`src/rtl/mult_share_arbiter.sv`:
```
// mult_share_arbiter: round-robin sharing of one combinational signed multiplier
// among N_REQ requesters, with operand capture, registered product and one-hot ack.

// Combinational full-precision signed multiplier shared by all requesters
module multb #(
   parameter int unsigned WIDTH = 8
) (
   input  logic signed [WIDTH-1:0]   a,
   input  logic signed [WIDTH-1:0]   b,
   output logic signed [2*WIDTH-1:0] p
);

   localparam int unsigned PW = 2 * WIDTH;

   // Sign-extend both operands to product width so the product is exact
   always_comb begin
      p = PW'(a) * PW'(b);
   end

endmodule

module mult_share_arbiter #(
   parameter int unsigned N_REQ = 4,
   parameter int unsigned WIDTH = 8
) (
   input  logic                        clk,
   input  logic                        rst,
   input  logic [N_REQ-1:0]            req,
   input  logic [N_REQ*WIDTH-1:0]      a_bus,
   input  logic [N_REQ*WIDTH-1:0]      b_bus,
   output logic [N_REQ-1:0]            gnt,
   output logic                        busy,
   output logic [N_REQ-1:0]            ack,
   output logic                        res_valid,
   output logic [$clog2(N_REQ)-1:0]    res_id,
   output logic signed [2*WIDTH-1:0]   result
);

   localparam int unsigned ID_W = $clog2(N_REQ);
   localparam int unsigned PW   = 2 * WIDTH;

   typedef enum logic [1:0] {
      IDLE = 2'd0,
      MULT = 2'd1,
      DONE = 2'd2
   } state_t;

   state_t                  state;
   logic [ID_W-1:0]         last;
   logic [ID_W-1:0]         owner;
   logic signed [WIDTH-1:0] op_a;
   logic signed [WIDTH-1:0] op_b;
   logic signed [PW-1:0]    prod;

   logic signed [WIDTH-1:0] a_arr [N_REQ];
   logic signed [WIDTH-1:0] b_arr [N_REQ];

   logic                    win_found;
   logic [ID_W-1:0]         win_idx;
   logic [ID_W-1:0]         cand;

   // Unpack the flat operand buses into per-requester words
   always_comb begin
      for (int unsigned i = 0; i < N_REQ; i++) begin
         a_arr[i] = a_bus[i*WIDTH +: WIDTH];
         b_arr[i] = b_bus[i*WIDTH +: WIDTH];
      end
   end

   // Round-robin pick: first pending request after the last served slot
   always_comb begin
      win_found = 1'b0;
      win_idx   = '0;
      cand      = '0;
      for (int unsigned k = 1; k <= N_REQ; k++) begin
         cand = ID_W'((32'(last) + k) % N_REQ);
         if (!win_found && req[cand]) begin
            win_found = 1'b1;
            win_idx   = cand;
         end
      end
   end

   multb #(
      .WIDTH (WIDTH)
   ) u_multb (
      .a (op_a),
      .b (op_b),
      .p (prod)
   );

   // Operation sequencer: capture in IDLE, register product in MULT, retire in DONE
   always_ff @(posedge clk) begin
      if (rst) begin
         state     <= IDLE;
         last      <= ID_W'(N_REQ - 1);
         owner     <= '0;
         op_a      <= '0;
         op_b      <= '0;
         gnt       <= '0;
         busy      <= 1'b0;
         ack       <= '0;
         res_valid <= 1'b0;
         res_id    <= '0;
         result    <= '0;
      end else begin
         case (state)
            IDLE: begin
               if (win_found) begin
                  op_a  <= a_arr[win_idx];
                  op_b  <= b_arr[win_idx];
                  owner <= win_idx;
                  gnt   <= N_REQ'(1) << win_idx;
                  busy  <= 1'b1;
                  state <= MULT;
               end
            end
            MULT: begin
               result    <= prod;
               ack       <= N_REQ'(1) << owner;
               res_valid <= 1'b1;
               res_id    <= owner;
               state     <= DONE;
            end
            DONE: begin
               ack       <= '0;
               res_valid <= 1'b0;
               gnt       <= '0;
               busy      <= 1'b0;
               last      <= owner;
               state     <= IDLE;
            end
            default: begin
               state <= IDLE;
            end
         endcase
      end
   end

endmodule

```
`config.mk`:
```
export PLATFORM = asap7
export DESIGN_NAME = mult_share_arbiter
export DESIGN_NICKNAME = d
export VERILOG_FILES = /design/src/rtl/mult_share_arbiter.sv
export SDC_FILE = /design/constraint.sdc
export NUM_CORES = 1
export LEC_CHECK = 0
export BUFFER_PORTS_ARGS = -buffer_cell BUFx2_ASAP7_75t_R
export CORE_MARGIN = 1
export CORE_UTILIZATION = 50
export CORNER = BC
export CTS_BUF_LIST = BUFx2_ASAP7_75t_R BUFx4_ASAP7_75t_R BUFx8_ASAP7_75t_R
export CTS_CLUSTER_SIZE = 40
export DETAILED_ROUTE_END_ITERATION = 16
export GPL_TIMING_DRIVEN = 0
export PLACE_DENSITY = 0.74
export SYNTH_ARGS = -nofsm -noshare
export SYNTH_HDL_FRONTEND = slang
export SYNTH_SLANG_ARGS = --single-unit
```
`constraint.sdc`:
```
# times in ps, capacitances in fF
create_clock -name clk -period 890 [get_ports clk]
set_clock_uncertainty 5 [all_clocks]
set_input_delay 178 -clock clk [delete_from_list [all_inputs] [get_ports clk]]
set_output_delay 178 -clock clk [all_outputs]
set_load 1 [all_outputs]
```
==> results of run 1 <==
## Yosys cell counts, types with 2 or more instances
cell,count,share of area
AND2x2,36,0.044
AND3x1,8,0.0098
AND4x1,2,0.0029
AO21x1,46,0.057
AO221x1,2,0.0041
AO222x2,16,0.039
AO22x1,4,0.0074
AO32x1,2,0.0033
AOI211x1,3,0.0074
AOI21x1,2,0.0033
BUFx2,33,0.034
BUFx3,2,0.0025
BUFx6f,4,0.0082
DFFHQNx1,50,0.20
FAx1,44,0.13
INVx1,104,0.064
INVx2,2,0.0016
MAJx2,14,0.026
NAND2x1,25,0.031
NOR2x1,59,0.073
OA211x2,34,0.056
OA21x2,10,0.014
OAI21x1,6,0.0098
OAI22x1,2,0.0041
OR2x2,15,0.018
OR3x1,11,0.014
OR4x1,4,0.0057
XNOR2x1,4,0.0098
XNOR2x2,28,0.063
XOR2x2,18,0.041
## per-stage QoR
stage               hold WS (ps)    util  cell area [um^2]
global placement           38.27  0.5849             80.67
detailed placement         38.85  0.5849             80.67
floorplan                  37.86       -             71.17
global route               41.78  0.5899             81.36
CTS                        39.39  0.5899             81.36
finish                     39.28  0.5899             81.36
## cells by family after synthesis
group,share of synthesized area
AOI/OAI and AO/OA,0.2147
xor gates and xnor gates,0.1135
adders and majority gates,0.1520
buffers and inverters,0.1127
DFF,0.2049
and+or+nand+nor,0.2022
## final cells by class
| cell class | instances | area, um^2 | share of cell area |
|---|---|---|---|
| sequential | 50 | 14.58 | 0.1792 |
| buffer | 40 | 3.281 | 0.04032 |
| inverter | 107 | 4.739 | 0.05824 |
| tap | 86 | 2.508 | 0.03082 |
| clock buffer | 5 | 0.5103 | 0.006272 |
| clock inverter | 2 | 0.1750 | 0.002151 |
| multi-input combinational | 401 | 48.57 | 0.5970 |
| timing repair buffer | 96 | 6.998 | 0.08602 |
## per-layer routing
layer / track usage / vias up / share of wire
M1: - / 2043 / -
M2: 0.2005 / 2875 / 0.36
M3: 0.1868 / 287 / 0.49
M4: 0.04596 / 36 / 0.13
M5: 0.01605 / 0 / 0.018
M6: 0 / 0 / 0
M7: 0 / - / 0
## worst min-delay path by stage
stage,startpoint,end,depth (start not counted)
global route,gnt[3],gnt[3],2
global placement,gnt[2],gnt[2],2
finish,gnt[0],gnt[0],2
floorplan,owner[1],owner[1],1
detailed placement,gnt[0],gnt[0],2
CTS,gnt[0],gnt[0],2
## registers in the layout (all words and copies together) (netlist names)
name,flops
res_valid,1
owner,2
result,16
ack,4
op_a,8
op_b,8
last,2
busy,1
gnt,4
res_id,2
state,2
## worst min-delay path, stage by stage, from the launching register on
cell	delay [ps]
DFFHQNx1	37
INVx1	7
AO32x1	14
## where the power goes
part,internal [mW],total (mW),switching [mW],leakage [nW]
Sequential,0.101,0.107,0.00585,8.01
Combinational,0.135,0.269,0.134,45.8
Clock,0.0152,0.0443,0.0291,0.511
==> results by stage, run 1 <==
Logic synthesis:
- After synthesis the cells add up to 71.17 um^2.
- The synthesized instance count is 598.
- The flip-flop cell with the highest count after synthesis is DFFHQNx1.
- In this run the mean area of a mapped cell was 0.1190 um^2.
- Of the synthesized area, sequential elements account for 0.2049.
- The total of warnings raised by yosys is 1.
- The netlist uses 38 different library cells.
- Counting flops with an async set or reset pin after synthesis yields a share of 0.
- Synthesis produced a netlist with a net count of 712.
- In this run, synthesis produced a sequential element count of 50.

CTS:
- TritonCTS created 5 clock buffers.
- The buffers inserted during post-CTS setup optimization is 0.
- Hold repair after CTS inserted 0 buffers.
- After clock tree synthesis, the clock-pin slew on the worst setup and hold paths is 21 ps.
- The clock latency on the worst-skew pair is 46 ps.
- The H-tree level count is 2.
- The tree is rooted in a BUFx4.
- The number of sinks driven by the clock tree is 50.
- The number of gates given a new drive strength after cts is 0.
- The clock passes through at most 2 buffers.
- TritonCTS built the clock tree.

Pwr:
- For this design the ratio of total power to cell area is 5164 nW/um^2.
- The design draws 0.4201 mW.
- Summed over all cells, the static leakage comes to 54.36 nW.
- The maximum resistive drop on vdd is 1.202 mV.

Setup path:
- The kind of start point of the critical path is a register.
- Traced cell by cell, the critical path runs through BUFx2, OR3x1, NOR2x1, FAx1, INVx1, FAx1, INVx1, FAx1, INVx1, FAx1, MAJx2, MAJx2, OA21x2, OA22x2, OA21x2, MAJx2, MAJx2, AO33x2.
- In this run the worst path has a maximum fanout of 10.
- The family with the most delay on the worst path is adder cells.
- The setup check on the worst reg-to-reg path leaves a slack of 388 ps.
- In this design, the stage delay of the slowest critical-path cell is 65 ps.
- The endpoint arrival time on the critical path is 541 ps.
- The most critical setup path has its startpoint at op_b[0].
- The worst reg-to-reg path cell count is 18.
- STA classifies the critical path endpoint as a register.
- The endpoint required time on the critical path is 929 ps.
- The class of the most critical setup path is register to register.
- The termination of the worst setup path is result[15].
- The critical path runs through a total of 18 cells.
- The slowest stage of the critical path is the FAx1 cell.
- The worst register-to-register path begins at op_b[0].
- The capture point of the worst reg-to-reg path is result[15].
- The total buffers and inverters traversed by the critical path is 4.

Routing:
- After the first detailed-routing iteration, the DRC count stood at 113.
- Summed over all nets, wire length on M4 after detailed routing comes to 184 um.
- After detailed routing, the average wire length per cell comes to 1.809 um.
- The DRC violation count after routing is 0.
- The routed design has 1424 um of wire.
- Detailed routing inserted a total of 5241 vias.
- The post-route M2 wirelength is 516 um.
- The remaining antenna violation count after routing is 0.
- The M3 wire length is 698 um.
- The number of iterations in the first detailed-routing pass is 3.
- Using the TritonRoute via totals, the vias-per-cell ratio works out to 6.659.

Global route:
- The combined global-route utilization of all metal layers is 0.09235.
- The wire length of the first global-routing pass is 2362 um.
- The number of global-route vias before repair is 5144.
- Summed over all layers, the global routing overflow is 0.
- The maximum number of pins on one net before global-route repair is 16.

STA:
- The total of endpoints with negative setup slack in the final report is 0.
- The worst pin sits at a relative slew slack of 0.7103.
- The count of final hold-check violations is 0.
- After layout, the minimum clock period comes to 502.4 ps.
- Dividing the final minimum period by the clock period gives 0.5645.
- Setup slack on the critical path of the routed design comes to 387.6 ps.
- Setup repair after global routing left no endpoint under its margin.
- For this run, the top clock speed supported by timing is 1990 MHz.
- For the pin with the worst max-slew slack, the measured transition is 92.71 ps.
- The total count of max-transition violations in the final report is 0.
- Adding up every negative setup slack in the final design gives 0 ps.

Placement:
- The count of placed standard cells including taps is 780.
- The count of buffers added on input and output ports is 96.
- The final weighted congestion in routability-driven placement is 0.5647.
- The minimum setup slack after placement is 383.7 ps.
- The HPWL after detailed placement is 1209 um.

Layout:
- After the last flow step, the layout net total stands at 815.
- The top cell types in the final layout, fill and taps aside, are BUFx2, INVx1, NOR2x1.
- The number of standard cells in the layout, taps in and fillers out is 787.
- The layout has 706 filler cells.
- The most frequent standard cell in the layout excluding fill and tap cells is BUFx2.
- In the final layout, the share of cells above drive strength 1 is 0.4579.
- The area added between synthesis and finish is 14.32%.
- The total inserted antenna cells is 0.

Floorplan:
- The initial utilization of the core area, before any placement, comes to 0.5160.
- From bottom edge to top edge, the die measures 13.93 um.
- The die covers 194.0 um^2.
- The number of top-level pins is 98.
- From left edge to right edge, the die measures 13.93 um.
- The area of the core is 137.9 um^2.
- The number of placement rows is 43.

Job:
- The max-cap check violation count is 0.

Status:
- The run finished with clean final reports.

Worst hold path:
- The path class of the tightest hold or removal check is register to register.
Power figures use the tool's default switching activity.
==> run 2: changes to the inputs <==
--- a/config.mk
+++ b/config.mk
@@ -13,7 +13,7 @@
 export CTS_CLUSTER_SIZE = 40
 export DETAILED_ROUTE_END_ITERATION = 16
 export GPL_TIMING_DRIVEN = 0
-export PLACE_DENSITY = 0.74
+export PLACE_DENSITY = 0.77
 export SYNTH_ARGS = -nofsm -noshare
 export SYNTH_HDL_FRONTEND = slang
 export SYNTH_SLANG_ARGS = --single-unit
==> constraint.sdc (replaced) <==
# times in ps, capacitances in fF
create_clock -name clk -period 410 [get_ports clk]
set_clock_uncertainty 5 [all_clocks]
set_input_delay 82 -clock clk [delete_from_list [all_inputs] [get_ports clk]]
set_output_delay 82 -clock clk [all_outputs]
set_load 1 [all_outputs]
==> results by stage, run 2 (synthesis gave the netlist of run 1 again) <==
Routing:
- The wire length after detailed routing is 1561 um.
- The DRC violation count after routing is 0.
- The detail route stage leaves a number of antenna-violating nets equal to 0.
- The number of iterations in the first detailed-routing pass is 4.
- In the routed layout, each cell is associated on average with a via count of 6.513.
- Dividing the detail-routed wire length by the instance count gives 1.821 um.
- The total vias in the final route is 5582.
- The DRC violation total after the first TritonRoute iteration is 106.

Layout:
- The most frequent standard cell in the layout excluding fill and tap cells is BUFx2.
- Of the cells placed in the final design, the portion with a size suffix greater than 1 is 0.5175.
- The final net count is 884.
- In the layout the commonest cells are BUFx2, INVx1, BUFx3.
- The flip-flop count of the largest register after layout is 16.
- The top register by number of flip-flops is result.
- The final standard cell area without fillers is 89.29 um^2.
- The largest registers in the layout are result (16), op_a (8), op_b (8).
- The total inserted antenna cells is 0.
- The total of fill cells in the finished design is 700.
- The area added between synthesis and finish is 25.47%.
- Once layout is complete, the cells apart from fillers number 857.

Placement:
- The total placed instance area is 81.23 um^2.
- Once detailed placement completed, the half-perimeter wirelength came to 1220 um.
- The minimum setup slack after placement is -87.78 ps.
- In this run, placement finished with an instance count of 780.
- Input and output buffers added on the ports amount to 96.
- At the end of routability-driven placement, the weighted congestion stood at 0.5771.

STA:
- The final critical delay including setup and external delays is 461.5 ps.
- The final hold slack is 39.78 ps.
- The total count of max-transition violations in the final report is 0.
- The total of endpoints with negative setup slack in the final report is 6.
- Setup repair after global routing could not meet its margin everywhere.
- The worst pin sits at a relative slew slack of 0.7311.
- Of the available clock period, the critical path in the final layout requires 1.126.
- The transition time at the pin with the least slew margin is 86.05 ps.
- The count of final hold-check violations is 0.
- Static timing analysis puts the maximum clock frequency at 2167 MHz.
- The worst setup slack after layout is -51.53 ps.

CTS:
- In this run the number of H-tree levels came out at 2.
- The number of hold buffers added after CTS was 0.
- TritonCTS built the clock tree.
- The worst-case clock buffer depth is 2.
- The number of sinks driven by the clock tree is 50.
- Clock tree synthesis selected as its root buffer the cell BUFx4.
- The clock-pin transition on the worst setup and hold timing paths is 22 ps.
- In this run, CTS created clock tree buffers numbering 5.
- The clock latency on the worst-skew pair is 45 ps.

Pwr:
- The design draws 1.032 mW.
- The switching share of power is 0.3838.
- Dividing total power by cell area gives a power density of 11560 nW/um^2.
- The static leakage is 64.37 nW.
- The share of total power dissipated in sequential elements is 0.224.
- The maximum resistive drop on vdd is 3.336 mV.
- The total net switching power is 0.3961 mW.
- Cell internal power was estimated by the tool at 0.6358 mW.
- The share of total power in combinational logic is 0.670.
- Of the total power, the clock network draws 0.106.

Floorplan:
- The number of placement rows is 43.
- The floorplan die width is 13.93 um.
- The die is 13.93 um tall.
- The number of top-level pins is 98.
- The die area is 194.0 um^2.
- The total area inside the core boundary comes to 137.9 um^2.
- The effective utilization at floorplan is 0.5160.

Global route:
- The number of global-route vias before repair was 5561.
- Global routing finished with a remaining overflow of 0.
- The wire length of the first global-routing pass is 2559 um.
- Across every metal layer, demand over resource in global routing totals 0.1001.
- The maximum number of pins on one net before global-route repair is 17.

Setup path:
- Data arrives at the worst endpoint at 501 ps.
- Of all nets on the critical path, the largest fanout is 6.
- The worst setup path is captured at a register.
- At the worst endpoint, the required time is 450 ps.
- The critical path is of the register to register type.
- The kind of start point of the critical path is a register.

Status:
- The checks that failed: setup timing.
- The run finished, with violations left.

Job:
- The max-cap check violation count is 0.

Worst hold path:
- The path class of the tightest hold or removal check is register to register.
[run 2: cell count changes in the layout (fill, tap and decap cells not counted), sizes merged]
cell / before / now
BUF: 141 / 211
CKINVDC: 0 / 1
INV: 109 / 108
[run 2: metal layers]
metal	global-route usage	wire length, um	vias to the layer above
M7	0	0	-
M6	0	0	0
M5	0.01819	31	0
M4	0.04534	213	39
M3	0.2082	783	341
M2	0.2136	533	3020
M1	-	-	2182
[run 2: final timing paths]
kind | cells after the start | slack (ps) | endpoint | startpoint
hold reg to reg | 2 | 40 | gnt[1] | gnt[1]
setup / recovery | 17 | -52 | result[15] | op_b[2]
setup reg to reg | 17 | -52 | result[15] | op_b[2]
hold / removal | 2 | 40 | gnt[1] | gnt[1]
[run 2: power groups by stage]
stage	logic (mW)	clock network [mW]	registers, mW
after floorplan	0.523	0	0.238
after global placement	0.587	0	0.240
after detailed placement	0.593	0	0.240
after CTS	0.670	0.111	0.232
after global routing	0.720	0.115	0.233
final	0.691	0.109	0.231
[run 2: through the flow]
step,TNS [ps],utilization
floorplan,-140.3,-
global placement,-281.6,0.5889
detailed placement,-327.2,0.5889
CTS,-145.8,0.6348
global route,-309.2,0.6474
finish,-218.0,0.6474
[run 2: critical path, cell delays in order, from the launching register on]
cell	delay, ps
DFFHQNx1	45
BUFx6f	19
OR2x2	19
FAx1	45
XOR2x2	33
FAx1	29
INVx1	14
FAx1	53
INVx1	15
FAx1	20
MAJx2	25
MAJx2	20
OA21x2	13
OA22x2	19
OA21x2	19
MAJx2	20
MAJx2	19
AO33x2	26
[run 2: timing repair]
action | 4_1_cts | 5_1_grt
setup endpoints to repair | 7 | 7
setup buffers | 52 | 18
gates resized for setup | 17 | 4
pin swaps | 27 | 26
[run 2: cell type report]
| type | count | area (um^2) | share of cell area |
|---|---|---|---|
| Buffer | 40 | 3.980 | 0.04458 |
| Clock buffer | 6 | 0.6853 | 0.007675 |
| Clock inverter | 2 | 0.3937 | 0.004409 |
| Inverter | 107 | 4.753 | 0.05323 |
| Multi-Input combinational cell | 401 | 48.97 | 0.5485 |
| Sequential cell | 50 | 14.61 | 0.1636 |
| Tap cell | 86 | 2.508 | 0.02809 |
| Timing Repair Buffer | 165 | 13.38 | 0.1499 |
